==> src/rtl/aes_round_ctrl.sv <==
// -----------------------------------------------------------------------------
// aes_round_ctrl
//
// Round sequencer for the AES-128 encryption core. After a start request it
// walks ADD_ROUND_KEY, SUB_BYTES, SHIFT_ROWS, MIX_COLUMNS and key expansion
// through the initial round, rounds 1-9 and the final round (no MIX_COLUMNS).
// Each stage is one enable pulse followed by a wait for that unit's done
// pulse. A stage that never answers within TIMEOUT wait cycles aborts the
// operation with an err pulse. No datapath state is held here.
//
// Parameters:
//   TIMEOUT   max wait cycles after an enable before aborting (1..255)
//
// Ports:
//   clk, rst_n                clock, asynchronous active-low reset
//   start                     operation request, sampled only while idle
//   ark_done .. ke_done       per-unit done pulses
//   ark_en .. ke_en           per-unit one-cycle enables
//   ark_sel[1:0]              ADD_ROUND_KEY source: 0 plaintext, 1 MIX_COLUMNS,
//                             2 SHIFT_ROWS
//   round[3:0]                current round 0..10 (also rcon index)
//   busy                      operation in progress
//   done                      one-cycle pulse, ciphertext valid
//   err                       one-cycle pulse, stage timeout
//
// All outputs are registered; they are computed from the next-state values
// so that e.g. ark_en is high in the cycle right after start is sampled.
// -----------------------------------------------------------------------------
module aes_round_ctrl #(
   parameter int unsigned TIMEOUT = 16
) (
   input  logic       clk,
   input  logic       rst_n,
   input  logic       start,
   input  logic       ark_done,
   input  logic       sb_done,
   input  logic       sr_done,
   input  logic       mc_done,
   input  logic       ke_done,
   output logic       ark_en,
   output logic       sb_en,
   output logic       sr_en,
   output logic       mc_en,
   output logic       ke_en,
   output logic [1:0] ark_sel,
   output logic [3:0] round,
   output logic       busy,
   output logic       done,
   output logic       err
);

   localparam logic [7:0] TimeoutCnt = 8'(TIMEOUT);
   localparam logic [3:0] LastRound  = 4'd10;

   typedef enum logic [3:0] {
      StIdle,
      StArk0,
      StSb,
      StSr,
      StMc,
      StKe,
      StArk,
      StFin,
      StErr
   } state_e;

   // Control state
   state_e     state_q, state_d;
   logic       issue_q, issue_d;   // 1: issue cycle of the current stage
   logic [7:0] cnt_q, cnt_d;       // wait cycles elapsed in the current stage
   logic [3:0] round_q, round_d;

   // Registered outputs
   logic       ark_en_q, ark_en_d;
   logic       sb_en_q, sb_en_d;
   logic       sr_en_q, sr_en_d;
   logic       mc_en_q, mc_en_d;
   logic       ke_en_q, ke_en_d;
   logic [1:0] ark_sel_q, ark_sel_d;
   logic       busy_q, busy_d;
   logic       done_q, done_d;
   logic       err_q, err_d;

   // Stage helpers
   logic       stage_done;
   state_e     next_stage;
   logic [3:0] next_round;
   logic [7:0] cnt_inc;

   assign cnt_inc = cnt_q + 8'd1;

   // Only the done input belonging to the active stage is honoured.
   always_comb begin
      stage_done = 1'b0;
      unique case (state_q)
         StArk0, StArk: stage_done = ark_done;
         StSb:          stage_done = sb_done;
         StSr:          stage_done = sr_done;
         StMc:          stage_done = mc_done;
         StKe:          stage_done = ke_done;
         default:       stage_done = 1'b0;
      endcase
   end

   // Successor stage and round once the active stage completes.
   always_comb begin
      next_stage = StIdle;
      next_round = round_q;
      unique case (state_q)
         StArk0: begin
            next_stage = StSb;
            next_round = 4'd1;
         end
         StSb: next_stage = StSr;
         // The final round skips MIX_COLUMNS.
         StSr: next_stage = (round_q == LastRound) ? StKe : StMc;
         StMc: next_stage = StKe;
         StKe: next_stage = StArk;
         StArk: begin
            if (round_q == LastRound) begin
               next_stage = StFin;
            end else begin
               next_stage = StSb;
               next_round = round_q + 4'd1;
            end
         end
         default: begin
            next_stage = StIdle;
            next_round = round_q;
         end
      endcase
   end

   // Main next-state logic.
   always_comb begin
      state_d = state_q;
      issue_d = 1'b0;
      cnt_d   = cnt_q;
      round_d = round_q;
      unique case (state_q)
         StIdle: begin
            cnt_d = '0;
            if (start) begin
               state_d = StArk0;
               issue_d = 1'b1;
               round_d = '0;
            end
         end
         StArk0, StSb, StSr, StMc, StKe, StArk: begin
            if (issue_q) begin
               // Done inputs seen during the issue cycle are ignored.
               cnt_d = '0;
            end else if (stage_done) begin
               state_d = next_stage;
               round_d = next_round;
               issue_d = (next_stage != StFin);
               cnt_d   = '0;
            end else if (cnt_inc == TimeoutCnt) begin
               state_d = StErr;
               round_d = '0;
               cnt_d   = '0;
            end else begin
               cnt_d = cnt_inc;
            end
         end
         StFin, StErr: begin
            state_d = StIdle;
            round_d = '0;
            cnt_d   = '0;
         end
         default: begin
            state_d = StIdle;
            round_d = '0;
            cnt_d   = '0;
         end
      endcase
   end

   // Output values for the cycle following this edge.
   always_comb begin
      ark_en_d  = issue_d && ((state_d == StArk0) || (state_d == StArk));
      sb_en_d   = issue_d && (state_d == StSb);
      sr_en_d   = issue_d && (state_d == StSr);
      mc_en_d   = issue_d && (state_d == StMc);
      ke_en_d   = issue_d && (state_d == StKe);
      busy_d    = !(state_d inside {StIdle, StFin, StErr});
      done_d    = (state_d == StFin);
      err_d     = (state_d == StErr);
      ark_sel_d = 2'd0;
      unique case (state_d)
         StArk:   ark_sel_d = (round_d == LastRound) ? 2'd2 : 2'd1;
         // Keep the final-round source selected while the ciphertext is valid.
         StFin:   ark_sel_d = 2'd2;
         default: ark_sel_d = 2'd0;
      endcase
   end

   always_ff @(posedge clk or negedge rst_n) begin
      if (!rst_n) begin
         state_q   <= StIdle;
         issue_q   <= 1'b0;
         cnt_q     <= '0;
         round_q   <= '0;
         ark_en_q  <= 1'b0;
         sb_en_q   <= 1'b0;
         sr_en_q   <= 1'b0;
         mc_en_q   <= 1'b0;
         ke_en_q   <= 1'b0;
         ark_sel_q <= 2'd0;
         busy_q    <= 1'b0;
         done_q    <= 1'b0;
         err_q     <= 1'b0;
      end else begin
         state_q   <= state_d;
         issue_q   <= issue_d;
         cnt_q     <= cnt_d;
         round_q   <= round_d;
         ark_en_q  <= ark_en_d;
         sb_en_q   <= sb_en_d;
         sr_en_q   <= sr_en_d;
         mc_en_q   <= mc_en_d;
         ke_en_q   <= ke_en_d;
         ark_sel_q <= ark_sel_d;
         busy_q    <= busy_d;
         done_q    <= done_d;
         err_q     <= err_d;
      end
   end

   assign ark_en  = ark_en_q;
   assign sb_en   = sb_en_q;
   assign sr_en   = sr_en_q;
   assign mc_en   = mc_en_q;
   assign ke_en   = ke_en_q;
   assign ark_sel = ark_sel_q;
   assign round   = round_q;
   assign busy    = busy_q;
   assign done    = done_q;
   assign err     = err_q;

endmodule

==> config.mk <==
export PLATFORM = asap7
export DESIGN_NAME = aes_round_ctrl
export DESIGN_NICKNAME = d
export VERILOG_FILES = /design/src/rtl/aes_round_ctrl.sv
export SDC_FILE = /design/constraint.sdc
export NUM_CORES = 1
export LEC_CHECK = 0
export BUFFER_PORTS_ARGS = -buffer_cell BUFx4_ASAP7_75t_R
export CAP_MARGIN = 25
export CELL_PAD_IN_SITES_DETAIL_PLACEMENT = 2
export CELL_PAD_IN_SITES_GLOBAL_PLACEMENT = 2
export CORE_ASPECT_RATIO = 1.2
export CORE_MARGIN = 1
export CORE_UTILIZATION = 25
export CORNER = TC
export DETAILED_ROUTE_END_ITERATION = 7
export GPL_TIMING_DRIVEN = 0
export PLACE_DENSITY = 0.66
export RECOVER_POWER = 50
export REMOVE_ABC_BUFFERS = 1
export SLEW_MARGIN = 5
export SYNTH_ARGS = -nofsm -noshare
export SYNTH_HDL_FRONTEND = slang
export SYNTH_SLANG_ARGS = --single-unit
==> constraint.sdc <==
# times in ps, capacitances in fF
create_clock -name clk -period 730 [get_ports clk]
set_input_delay 73 -clock clk [delete_from_list [all_inputs] [get_ports clk]]
set_output_delay 73 -clock clk [all_outputs]
set_load 2 [all_outputs]
Word level (Yosys, flattened, before mapping)
Index checks and enable logic that the tools add are counted.

cells by class
  reduce and logical (&&, ||, !) cells = 12
  multiplexer cells = 26
  add/subtract/negate cells = 2
  eq/ne operators = 18

operators by type and width
  cell                                                                     number
  4-bit two-way mux                                                        9
  8-bit two-way mux                                                        4
  4-bit by 3-bit equality test with 1-bit output, second input constant    7
  4-bit one-hot mux with 2 select lines                                    3
  3-bit one-hot mux with 6 select lines                                    1
  4-bit by 2-bit equality test with 1-bit output, second input constant    4
  4-bit equality test, second input constant                               3
  8-bit by 1-bit adder with 8-bit output, second input constant            1
  4-bit by 1-bit equality test with 1-bit output, second input constant    2
  8-bit by 5-bit equality test with 1-bit output, second input constant    1
  4-bit logical NOT                                                        2
  6-bit OR reduction                                                       1
  1-bit logical AND                                                        5
  1-bit one-hot mux with 5 select lines                                    1
  4-bit by 1-bit adder with 4-bit output, second input constant            1
  1-bit two-way mux                                                        4
  4-bit by 3-bit inequality test with 1-bit output, second input constant  1
  2-bit one-hot mux with 2 select lines                                    1
  3-bit two-way mux                                                        1
  3-bit nonzero test                                                       1
  2-bit two-way mux                                                        1
  1-bit one-hot mux with 2 select lines                                    1
  2-bit OR reduction                                                       1
  1-bit logical NOT                                                        1
  1-bit logical OR                                                         1

storage, ports and cells
  register bits after elaboration = 27
  word-level logic and storage cells = 71
  bits of input ports = 8
  output and inout port bits = 14

Logic depth before layout (Yosys ltp)
Gate-level depths: netlist of run 1.

  depth after elaboration = 9
  depth in mapped cells = 10

Worst setup path before layout of run 1
No wires, ideal clock.

  path kind = register to register
  from = register state_q[0]
  to = register ark_sel_q[1], in the netlist ark_sel[1]
  buffers on the path = 1
  setup time = 18.5 ps
  setup slack = 385.2 ps
  period minus slack after synthesis = 344.8 ps
  stages on the path, launching flop included = 10
  arrival = 326.3 ps
  cell sequence = DFFASRHQNx1 INVx1 OR4x1 OR4x1 AND2x2 AO32x1 BUFx6f NOR2x2 AO31x2 AND2x4

on the way
  cells in the longest elaborated chain, start to end = 9
  elaborated cells on any way between the ends = 25

RTL lines
  item                                                                                                              line          text
  start: declaration                                                                                                68            state_e state_q, state_d;
  start signal: assignment                                                                                          200           state_q <= StIdle;
  start signal: assignment                                                                                          214           state_q <= state_d;
  4-bit by 1-bit equality test with 1-bit output or 4-bit by 3-bit equality test with 1-bit output (tied branches)  95, 109, 140
  2-bit OR reduction                                                                                                95            unique case (state_q)
  1-bit one-hot mux with 5 select lines                                                                             95
  4-bit two-way mux                                                                                                 153           end else if (stage_done) begin
  4-bit two-way mux                                                                                                 150           if (issue_q) begin
  4-bit one-hot mux with 2 select lines *                                                                           140           unique case (state_q)
  named net round_d[2]                                                                                              71            logic [3:0] round_q, round_d;
  4-bit equality test *                                                                                             191           StArk: ark_sel_d = (round_d == LastRound) ? 2'd2 : 2'd1;
  2-bit two-way mux *                                                                                               191
  2-bit one-hot mux with 2 select lines *                                                                           190           unique case (state_d)
  named net ark_sel_d[1]                                                                                            79            logic [1:0] ark_sel_q, ark_sel_d;
  end signal: assignment                                                                                            223           ark_sel_q <= ark_sel_d;
  end: declaration                                                                                                  79

Mark *: on every way through the listed nets, which the timed path passes. The rest lies on a longest branch.

Worst setup path in the final report of run 1
  from = register state_q[0]
  to = register ark_sel_q[1], in the netlist ark_sel[1]

on the way
  cells in the longest elaborated chain, start to end = 9
  elaborated cells on any way between the ends = 25

RTL lines
  item                                                                                                              line
  4-bit by 1-bit equality test with 1-bit output or 4-bit by 3-bit equality test with 1-bit output (tied branches)  95, 109, 140
  2-bit OR reduction                                                                                                95
  1-bit one-hot mux with 5 select lines                                                                             95
  4-bit two-way mux                                                                                                 153
  4-bit two-way mux                                                                                                 150
  4-bit one-hot mux with 2 select lines                                                                             140
  4-bit equality test                                                                                               191
  2-bit two-way mux                                                                                                 191
  2-bit one-hot mux with 2 select lines *                                                                           190
  named net ark_sel_d[1]                                                                                            79

Marked as above.

==> results of run 1 <==
[metrics by stage]
stage / cell area [sq um] / total power [mW]
floorplan: 23.1 / 0.120
global route: 27.7 / 0.161
detailed placement: 27.4 / 0.138
finish: 27.7 / 0.154
global placement: 27.4 / 0.138
CTS: 27.7 / 0.155
[sequential cells by signal, indices dropped and copies added, names as in the netlist]
register and cells:
sr_en 1, sb_en 1, issue_q 1, ke_en 1, ark_sel 2, round 4, busy 1, err 1
mc_en 1, ark_en 1, cnt_q 8, done 1, state_q 3
[worst paths after layout]
| check | from | end | slack (ps) | cells past startpoint |
|---|---|---|---|---|
| hold reg to reg | cnt_q[3] | cnt_q[3] | 69 | 2 |
| setup reg to reg | state_q[0] | ark_sel[1] | 316 | 7 |
| min in group clk | start | ark_en | 47 | 2 |
| max in group asynchronous | rst_n | state_q[2] | 669 | 1 |
| setup / recovery | state_q[0] | ark_sel[1] | 316 | 7 |
| hold / removal | rst_n | cnt_q[5] | 27 | 1 |
[critical path: stages (launching register included)]
cell and delay [ps]:
DFFASRHQNx1 117, INVx1 53, AND4x1 39, OA31x2 37
OA21x2 35, AO221x1 58, AO31x2 42, AND2x4 20
[power by group]
group / internal [mW] / switching, mW / leakage [nW]
sequential: 0.0369 / 0.0131 / 3.80
clock: 0.00488 / 0.0129 / 0.281
combinational: 0.0380 / 0.0483 / 15.8
[cell type report]
type | instances | area [sq um]
clock buffer | 3 | 0.219
clock inverter | 1 | 0.0729
fill | 496 | 62.1
inverter | 25 | 1.21
multi-input combinational | 101 | 10.9
sequential | 26 | 9.86
tap | 76 | 2.22
tie | 26 | 1.14
timing repair buffer | 21 | 2.11
[cell families after synthesis]
kind of cell,count (synthesis),synth area share (%)
flops,26,42.6
other cells,1,0.189
simple gates,65,27.7
compound gates,33,17.2
buf+inv,35,10.2
xor+xnor,3,2.08
[layout by cell type (no fill, tap or decap), types with 3 or more instances in the layout]
cell,instances
BUFx4,20
DFFASRHQNx1,26
OR3x1,5
INVx1,19
INVx2,4
XOR2x2,3
AO221x1,3
OR4x1,7
BUFx2,4
OA211x2,4
AO21x1,10
NOR2x1,6
OAI21x1,4
TIEHIx1,26
NAND2x1,6
AND3x1,14
INVx3,3
AND4x1,5
AND2x2,11
[routing by layer]
metal  vias up  share of wire, %
M6           0                 0
M4          12               5.4
M3          53                52
M5           0               3.4
M1         615                 -
M7           -                 0
M2         926                39
==> out/qor.txt, run 1 <==
Avg Inst Size Synth = 0.142 sq um
Antenna cell count = 0
Number of port buffers = 21
Ports = 22
Top cell type by total area after synthesis = DFFASRHQNx1
Synth warnings = 1
CTS sink cnt = 26
Most common cell in the netlist = DFFASRHQNx1
Final setup fails = 0
Synth Register Bits = 26
Die height = 12.5 um
Clk_skew = 5.79 ps
Die width = 10.8 um
Final setup TNS = 0 ps
Clock slew at reported path FFs = 45 ps
Hold Crit Class = input pin to async pin
Fin crit share = 56.7%
Grt M4 use = 0.737%
Via count = 1,606
Placement Setup Slack = 321 ps
Post-DP HPWL = 339 um
DP Cell Count = 275
Unrepaired setup endpoints after global routing = no
Fmax = 2420 MHz
Share of Yosys cell area claimed by the top area cell type = 42.6%
Fin cells = 279
Total track usage = 4.25%
Setup Fix Bufs, Post-CTS = 0
WL M4 = 24 um
Slew Limit Fails = 0
Clock Path Buffers = 2
Critical path peak fanout = 16
Fraction of registers with async set/reset = 100%
Final worst slack = 316 ps
Total routed wirelength = 444 um
Slew @ Worst Pin = 127 ps
Row Count = 38
Initial Util = 25.8%
1st-iter DRT viols = 50
Slew Limit Headroom = 60.2%
Worst Hold Slack = 27.4 ps
DRT antenna net count = 0
Synth Cell Area = 23.1 sq um
Global-route wire length before repair = 734 um
Maxcap violations = 0
Largest net degree at the start of global routing = 27
Crit path required time = 771 ps
GR M3 Demand/Resource = 9.11%
Ys flop type = DFFASRHQNx1
Pre-antenna DRT Iters = 3
Routed M2 length = 173 um
Final count of hold timing violations = 0
CTS buffer count = 3
Status = finished clean
Arr. time, crit path = 455 ps
M2 usage in global routing = 9.04%
H-tree levels = 1
Area Overhead vs Synth = 19.7%
Via density = 5.76
DRC viols = 0
Yosys cell types = 38
RePlAce Congestion = 0.506
Pleak = 19.9 nW
CORE AREA = 89.8 sq um
Final nets = 212
Core Util, Final = 30.9%
Routed length per placed instance = 1.59 um
CTS tree = done
Maximum vdd drop = 0.000914 V
Synth top area cells = DFFASRHQNx1, AND3x1, AND2x2
Setup crit end kind = flip-flop
Die Area = 135 sq um
DR WL M3 = 230 um
Grt total ovfl = 0
Layout cell share with drive strength beyond 1 = 30.5%
Root Buffer = BUFx2
Register area share after synthesis = 42.6%
Latest clock arrival within the worst-skew pair = 51 ps
Tmin final = 414 ps
Post-synth top cells = DFFASRHQNx1, INVx1, AND3x1
Worst Setup Start Kind = flip-flop
CTS hold repair buffers = 0
Vias in the first global route = 1,584
Pwr per Cell Area = 5560 mW/mm^2
# resized after CTS = 0
CP Class = flip-flop to flip-flop
Gate Count Post-Synth = 163
Grt peak-use layer = M3
Power figures use the tool's default switching activity.
==> run 2: changes to the inputs <==
--- a/config.mk
+++ b/config.mk
@@ -5,6 +5,7 @@
 export SDC_FILE = /design/constraint.sdc
 export NUM_CORES = 1
 export LEC_CHECK = 0
+export ABC_AREA = 1
 export BUFFER_PORTS_ARGS = -buffer_cell BUFx4_ASAP7_75t_R
 export CAP_MARGIN = 25
 export CELL_PAD_IN_SITES_DETAIL_PLACEMENT = 2
==> constraint.sdc (replaced) <==
# times in ps, capacitances in fF
create_clock -name clk -period 383 [get_ports clk]
set_input_delay 38.3 -clock clk [delete_from_list [all_inputs] [get_ports clk]]
set_output_delay 38.3 -clock clk [all_outputs]
set_load 2 [all_outputs]
==> run 2 against run 1 <==
Against the previous run:
- maximum frequency rose by 13%
- largest power group unchanged
- flip-flop and latch count unchanged
- critical path depth is 7 higher
- synthesized cell count up 28%
- die area grew 13%
- sequential power grew 60%
- sequential share of layout area down 6.8 points
==> out/qor.txt, run 2 <==
Vias in the first global route = 1,880 (was 1,584)
CP Cell Sequence = BUFx6f, INVx2, NAND2x1, NOR2x2, OAI21x1, NAND2x2, OAI21x1, BUFx6f, NOR2x1, NOR2x1, OAI21x1, NAND2x1, OAI21x1, NOR2x1 (was INVx1, AND4x1, OA31x2, OA21x2, AO221x1, AO31x2, AND2x4)
Crit path launch = state_q[2] (was state_q[0])
Slew Limit Fails = 0 (unchanged)
Layout cell share with drive strength beyond 1 = 27.3% (was 30.5%)
Slew @ Worst Pin = 118 ps (was 127 ps)
Global-route wire length before repair = 906 um (was 734 um)
Area occupied by registers = 9.86 sq um (unchanged)
Synth warnings = 1 (unchanged)
Gate Count Post-Synth = 209 (was 163)
Hold Crit Class = input pin to async pin (unchanged)
Largest net degree at the start of global routing = 27 (unchanged)
Top cell by count, worst path = OAI21x1
Setup crit end kind = flip-flop (unchanged)
DRT antenna net count = 0 (unchanged)
Maximum vdd drop = 0.00228 V (was 0.000914 V)
Post-DP HPWL = 425 um (was 339 um)
CTS buffer count = 3 (unchanged)
Avg Inst Size Synth = 0.128 sq um (was 0.142 sq um)
Antenna cell count = 0 (unchanged)
Initial Util = 25.8% (about the same)
Fraction of registers with async set/reset = 100% (unchanged)
Die Area = 153 sq um (was 135 sq um)
Pwr per Cell Area = 11,500 mW/mm^2 (was 5560 mW/mm^2)
Final worst slack = 17.3 ps (was 316 ps)
Fill cells = 621 (was 496)
Via count = 1,847 (was 1,606)
Latest clock arrival within the worst-skew pair = 56 ps (was 51 ps)
Commonest non-fill, non-tap cell in the layout = INVx1
Synth Cell Area = 26.8 sq um (was 23.1 sq um)
H-tree levels = 1 (unchanged)
CP bufs+invs = 3 (was 1)
Routed length per placed instance = 1.56 um (was 1.59 um)
Placement Setup Slack = -40.5 ps (was 321 ps)
Ys flop type = DFFASRHQNx1 (unchanged)
Final nets = 284 (was 212)
Pre-antenna DRT Iters = 3 (unchanged)
Clk_skew = 3.29 ps (was 5.79 ps)
Worst Setup Start Kind = flip-flop (unchanged)
Ports = 22 (unchanged)
Worst Hold Slack = 10.5 ps (was 27.4 ps)
Fmax = 2730 MHz (was 2420 MHz)
Total routed wirelength = 558 um (was 444 um)
CORE AREA = 104 sq um (was 89.8 sq um)
Post-synth top cells = INVx1, NAND2x1, DFFASRHQNx1, NOR2x1, OAI21x1 (was DFFASRHQNx1, INVx1, AND3x1)
Die width = 11.5 um (was 10.8 um)
Fin crit share = 95.5% (was 56.7%)
Tmin final = 366 ps (was 414 ps)
Crit path required time = 423 ps (was 771 ps)
1st-iter DRT viols = 21 (was 50)
Root Buffer = BUFx4 (was BUFx2)
Die height = 13.3 um (was 12.5 um)
Maxcap violations = 0 (unchanged)
Crit-path leading delay family = simple AND/OR/NAND/NOR gates (was compound AO/OA/AOI/OAI gates)
Pleak = 27.0 nW (was 19.9 nW)
Clock Path Buffers = 2 (unchanged)
CP Class = flip-flop to flip-flop (unchanged)
Clock slew at reported path FFs = 31 ps (was 45 ps)
Synth Register Bits = 26 (unchanged)
Arr. time, crit path = 405 ps (was 455 ps)
CTS tree = done (unchanged)
Synth top area cells = DFFASRHQNx1, NAND2x1, NOR2x1 (was DFFASRHQNx1, AND3x1, AND2x2)
Slew Limit Headroom = 63.0% (was 60.2%)
Number of port buffers = 21 (unchanged)
Yosys cell types = 29 (was 38)
Multi-input logic area = 14.2 sq um (was 10.9 sq um)
Final setup TNS = 0 ps (unchanged)
Total track usage = 4.56% (was 4.25%)
DRC viols = 0 (unchanged)
Slowest stage cell, crit path = DFFASRHQNx1 (unchanged)
R2r startpoint = state_q[2] (was state_q[0])
Via density = 5.17 (was 5.76)
Grt total ovfl = 0 (unchanged)
Top cell type by total area after synthesis = DFFASRHQNx1 (unchanged)
CTS sink cnt = 26 (unchanged)
Final count of hold timing violations = 0 (unchanged)
Biggest register = cnt_q (unchanged)
Most frequent cells in the layout = INVx1, NAND2x1, NOR2x1, DFFASRHQNx1, TIEHIx1 (was DFFASRHQNx1, TIEHIx1, BUFx4, INVx1, AND3x1)
Status = finished clean (unchanged)
Row Count = 41 (was 38)
Critical path peak fanout = 5 (was 16)
Share of Yosys cell area claimed by the top area cell type = 36.8% (was 42.6%)
Final setup fails = 0 (unchanged)
Area Overhead vs Synth = 27.9% (was 19.7%)
Largest register FFs = 8 (unchanged)
Register area share after synthesis = 36.8% (was 42.6%)
Most common cell in the netlist = INVx1 (was DFFASRHQNx1)
Critical Path Max Stage Delay = 82 ps (was 117 ps)
RePlAce Congestion = 0.498 (was 0.506)
run 2: changes by cell type after synthesis, moves of 5 or more:
cell     before  now
NOR2x1        6   26
NAND2x1       6   29
AOI21x1       2    9
AND3x1       14    7
AND2x2       11    1
INVx1        19   37
NAND2x2       0    5
NOR2x2        1    6
OAI21x1       4   19
OR4x1         7    2
run 2: cells by family after synthesis:
family | after synthesis | share of synthesized area [%]
AO/OA/AOI/OAI | 42 | 17.5
XOR/XNOR | 3 | 1.80
buffers and inverters | 49 | 10.4
flip-flops | 26 | 36.8
other | 1 | 0.163
AND/OR/NAND/NOR | 88 | 33.3
run 2: cell type report:
| type | count | share of cell area [%] |
|---|---|---|
| inverter | 43 | 5.91 |
| clock buffer | 3 | 0.893 |
| tie | 26 | 3.32 |
| sequential | 26 | 28.8 |
| timing repair buffer | 43 | 12.4 |
| clock inverter | 1 | 0.213 |
| multi-input combinational | 133 | 41.5 |
| tap | 82 | 6.98 |
run 2: timing repair:
item | CTS | global route
hold buffers | 1 | 0
setup endpoints to repair | 10 | 4
setup buffers | 11 | 10
hold endpoints to repair | 26 | 0
pin swaps | 1 | 7
gates resized for setup | 1 | 0
run 2: power by group:
group / internal [mW] / switching [mW] / leakage [nW] / total, mW
combinational: 0.107 / 0.166 / 22.8 / 0.273
sequential: 0.0694 / 0.0105 / 3.80 / 0.0798
clock: 0.0155 / 0.0275 / 0.435 / 0.0430
run 2: path summary, 6_finish.rpt:
kind                                   end  slack, ps  depth (start not counted)
min in group clk                    ark_en         29                          4
worst max register to register  ark_sel[0]         17                         14
max in group asynchronous         round[0]        344                          2
worst max-delay path            ark_sel[0]         17                         14
worst min register to register    round[2]         62                          1
worst min-delay path              cnt_q[1]         10                          2
run 2: metal layers:
metal	up-vias	track usage, %	wire length, um
M1	752	-	-
M2	1041	9.24	213
M3	41	10.7	318
M4	13	1.09	17
M5	0	0.889	9
M6	0	0	0
M7	-	0	0
run 2: per-stage QoR:
| stage | std cells | power, mW | area, sq um | util, % |
|---|---|---|---|---|
| after floorplan | 228 | 0.270 | 27.1 | - |
| after global placement | 331 | 0.306 | 31.7 | 30.4 |
| after detailed placement | 331 | 0.307 | 31.7 | 30.4 |
| after CTS | 347 | 0.375 | 33.4 | 32.1 |
| after global routing | 357 | 0.416 | 34.3 | 33.0 |
| final | 357 | 0.396 | 34.3 | 33.0 |
==> run 3: changes to the inputs <==
--- a/config.mk
+++ b/config.mk
@@ -12,12 +12,12 @@
 export CELL_PAD_IN_SITES_GLOBAL_PLACEMENT = 2
 export CORE_ASPECT_RATIO = 1.2
 export CORE_MARGIN = 1
-export CORE_UTILIZATION = 25
+export CORE_UTILIZATION = 35
 export CORNER = TC
 export DETAILED_ROUTE_END_ITERATION = 7
 export GPL_TIMING_DRIVEN = 0
-export PLACE_DENSITY = 0.66
-export RECOVER_POWER = 50
+export PLACE_DENSITY = 0.87
+export RECOVER_POWER = 25
 export REMOVE_ABC_BUFFERS = 1
 export SLEW_MARGIN = 5
 export SYNTH_ARGS = -nofsm -noshare
==> constraint.sdc (replaced) <==
# times in ps, capacitances in fF
create_clock -name clk -period 297 [get_ports clk]
set_input_delay 29.7 -clock clk [delete_from_list [all_inputs] [get_ports clk]]
set_output_delay 29.7 -clock clk [all_outputs]
set_load 2 [all_outputs]
==> run 3 against run 2 <==
Against the previous run:
- the run now ends with setup timing unresolved
- critical path depth down 2
- utilization is 15 points higher
- final cell count rose by 1.1%
- highest routed layer unchanged
- register-to-register slack got worse by 76 ps
- largest cell class unchanged
- non-clock buffer count rose by 16
- flip-flop and latch count did not move
- via count is 6.7% higher
- worst setup slack got worse by 76 ps
- wire length grew 11%
- clock power grew 7.7%
- maximum frequency rose by 2.7%
- critical path type unchanged
==> out/qor.txt, run 3 (synthesis results as in run 2) <==
Status = finished, violations left (was finished clean)
Failing checks = setup timing
1st-iter DRT viols = 30 (was 21)
WL M4 = 21 um (was 17 um)
Setup crit end kind = flip-flop (unchanged)
Capturing point of the worst reg2reg path = ark_sel[0] (unchanged)
Via density = 5.46 (was 5.17)
Latest clock arrival within the worst-skew pair = 54 ps (was 56 ps)
Die height = 11.6 um (was 13.3 um)
Total track usage = 6.68% (was 4.56%)
Die width = 9.99 um (was 11.5 um)
R2r startpoint = state_q[2] (unchanged)
Tot Pwr = 0.545 mW (was 0.396 mW)
Maxcap violations = 0 (unchanged)
DRT antenna net count = 0 (unchanged)
Row Count = 35 (was 41)
Commonest non-fill, non-tap cell in the layout = INVx1 (unchanged)
Hold Crit Class = input pin to flip-flop (was input pin to async pin)
Number of port buffers = 21 (unchanged)
Initial Util = 35.7% (was 25.8%)
DRC viols = 0 (unchanged)
Area Overhead vs Synth = 33.5% (was 27.9%)
RePlAce Congestion = 0.549 (was 0.498)
Root Buffer = BUFx2 (was BUFx4)
Area after DPL = 31.3 sq um (was 31.7 sq um)
CP Cell Sequence = NAND2x2, NOR3x1, NAND2x1, NAND2x2, OAI21x1, BUFx6f, OAI21x1, INVx1, OAI21x1, NAND2x1, OAI21x1, NOR2x1 (was BUFx6f, INVx2, NAND2x1, NOR2x2, OAI21x1, NAND2x2, OAI21x1, BUFx6f, NOR2x1, NOR2x1, OAI21x1, NAND2x1, OAI21x1, NOR2x1)
Clock slew at reported path FFs = 49 ps (was 31 ps)
Top Metal Used = M5 (unchanged)
Largest register FFs = 8 (unchanged)
Final nets = 300 (was 284)
Clock Path Buffers = 2 (unchanged)
Fill cells = 496 (was 621)
Final setup TNS = -618 ps (was 0 ps)
Post-DP HPWL = 437 um (was 425 um)
CTS buffer count = 3 (unchanged)
Fmax = 2810 MHz (was 2730 MHz)
Top cell by count, worst path = OAI21x1 (unchanged)
Crit path required time = 339 ps (was 423 ps)
Multi-input logic area = 14.6 sq um (was 14.2 sq um)
Crit path launch = state_q[2] (unchanged)
Critical Path Max Stage Delay = 88 ps (was 82 ps)
Critical Path Sink = ark_sel[0] (unchanged)
Pre-antenna DRT Iters = 4 (was 3)
Global-route wire length before repair = 984 um (was 906 um)
Slew @ Worst Pin = 118 ps (about the same)
R2R cell count = 12 (was 14)
Vias in the first global route = 2,096 (was 1,880)
Critical path peak fanout = 5 (unchanged)
Pwr per Cell Area = 15,200 mW/mm^2 (was 11,500 mW/mm^2)
Maximum vdd drop = 0.00370 V (was 0.00228 V)
Routed length per placed instance = 1.72 um (was 1.56 um)
H-tree levels = 1 (unchanged)
Final count of hold timing violations = 0 (unchanged)
Most frequent cells in the layout = INVx1, BUFx3, NAND2x1 (was INVx1, NAND2x1, NOR2x1, DFFASRHQNx1, TIEHIx1)
Total routed wirelength = 620 um (was 558 um)
Slowest stage cell, crit path = DFFASRHQNx1 (unchanged)
Fin crit share = 120% (was 95.5%)
Antenna cell count = 0 (unchanged)
CP Class = flip-flop to flip-flop (unchanged)
Arr. time, crit path = 398 ps (was 405 ps)
Area occupied by registers = 9.86 sq um (unchanged)
CTS sink cnt = 26 (unchanged)
Final setup fails = 19 (was 0)
Core Util, Final = 47.7% (was 33.0%)
Final worst slack = -59.1 ps (was 17.3 ps)
Biggest register = cnt_q (unchanged)
CTS tree = done (unchanged)
Slew Limit Fails = 0 (unchanged)
Clk_skew = 6.29 ps (was 3.29 ps)
Via count = 1,970 (was 1,847)
Tmin final = 356 ps (was 366 ps)
WHS Path Cells = 4
Layout cell share with drive strength beyond 1 = 33.0% (was 27.3%)
Ports = 22 (unchanged)
Worst R2R Setup Slack = -59 ps (was 17 ps)
Largest net degree at the start of global routing = 27 (unchanged)
Pleak = 30.4 nW (was 27.0 nW)
Die Area = 116 sq um (was 153 sq um)
Unrepaired setup endpoints after global routing = yes
DR WL M3 = 375 um (was 318 um)
Final Instance Area = 35.8 sq um (was 34.3 sq um)
Slew Limit Headroom = 63.3% (was 63.0%)
Worst Setup Start Kind = flip-flop (unchanged)
Routed M2 length = 207 um (was 213 um)
Grt total ovfl = 0 (unchanged)
CORE AREA = 75.0 sq um (was 104 sq um)
## run 3: changes by cell type in the layout (fill, tap and decap cells not counted)
| cell | change |
|---|---|
| BUFx2 | +3 |
| BUFx3 | +13 |
| BUFx4 | -2 |
| BUFx6f | +2 |
| INVx1 | -1 |
| INVx2 | +1 |
| NAND2x1 | -2 |
| NAND2x2 | +2 |
| NAND3x1 | -2 |
| NAND3x2 | +2 |
## run 3: per-stage QoR
| step | hold WS (ps) | std cells | setup slack, ps |
|---|---|---|---|
| global route | 16.6 | 361 | -76.6 |
| finish | 17.6 | 361 | -59.1 |
| detailed placement | 45.0 | 319 | -122 |
| floorplan | 8.54 | 228 | -87.0 |
| global placement | 44.8 | 319 | -119 |
| CTS | 17.4 | 348 | -60.0 |
## run 3: cell type report
type                    count  area share [%]
clock inverters             1           0.204
tie cells                  26            3.18
repair buffers             59            16.2
flip-flops and latches     26            27.6
multi-input cells         133            40.8
well taps                  70            5.71
inverters                  43            5.71
clock buffers               3           0.611
## run 3: critical path: cells and delay by family (launching register included)
kind	cells	cell delay [ps]
AO/OA/AOI/OAI	4	72
AND/OR/NAND/NOR	6	137
buffers and inverters	2	43
flip-flops	1	88
## run 3: timing repair
item,CTS,global route
gates resized for setup,6,1
pin swaps,22,22
hold buffers,2,0
hold endpoints to repair,26,0
endpoints found under the setup margin,25,24
setup buffers,23,14
## run 3: how the worst min path moves through the flow
stage | startpoint | to | slack, ps
after floorplan | rst_n | ark_en | 9
after global placement | rst_n | cnt_q[1] | 45
after detailed placement | rst_n | cnt_q[2] | 45
after CTS | start | ark_en | 17
after global routing | start | ark_en | 17
final | start | ark_en | 18
## run 3: routing by layer
| metal | GRT usage [%] | vias to the layer above |
|---|---|---|
| M5 | 1.26 | 0 |
| M3 | 16.9 | 62 |
| M1 | - | 782 |
| M4 | 1.31 | 18 |
| M2 | 12.3 | 1108 |
| M7 | 0 | - |
| M6 | 0 | 0 |
## run 3: where the power goes
group          total [mW]  leakage [nW]  internal, mW  switching (mW)
sequential          0.102          3.80        0.0891          0.0130
combinational       0.397          26.3         0.166           0.231
clock              0.0463         0.281        0.0120          0.0343
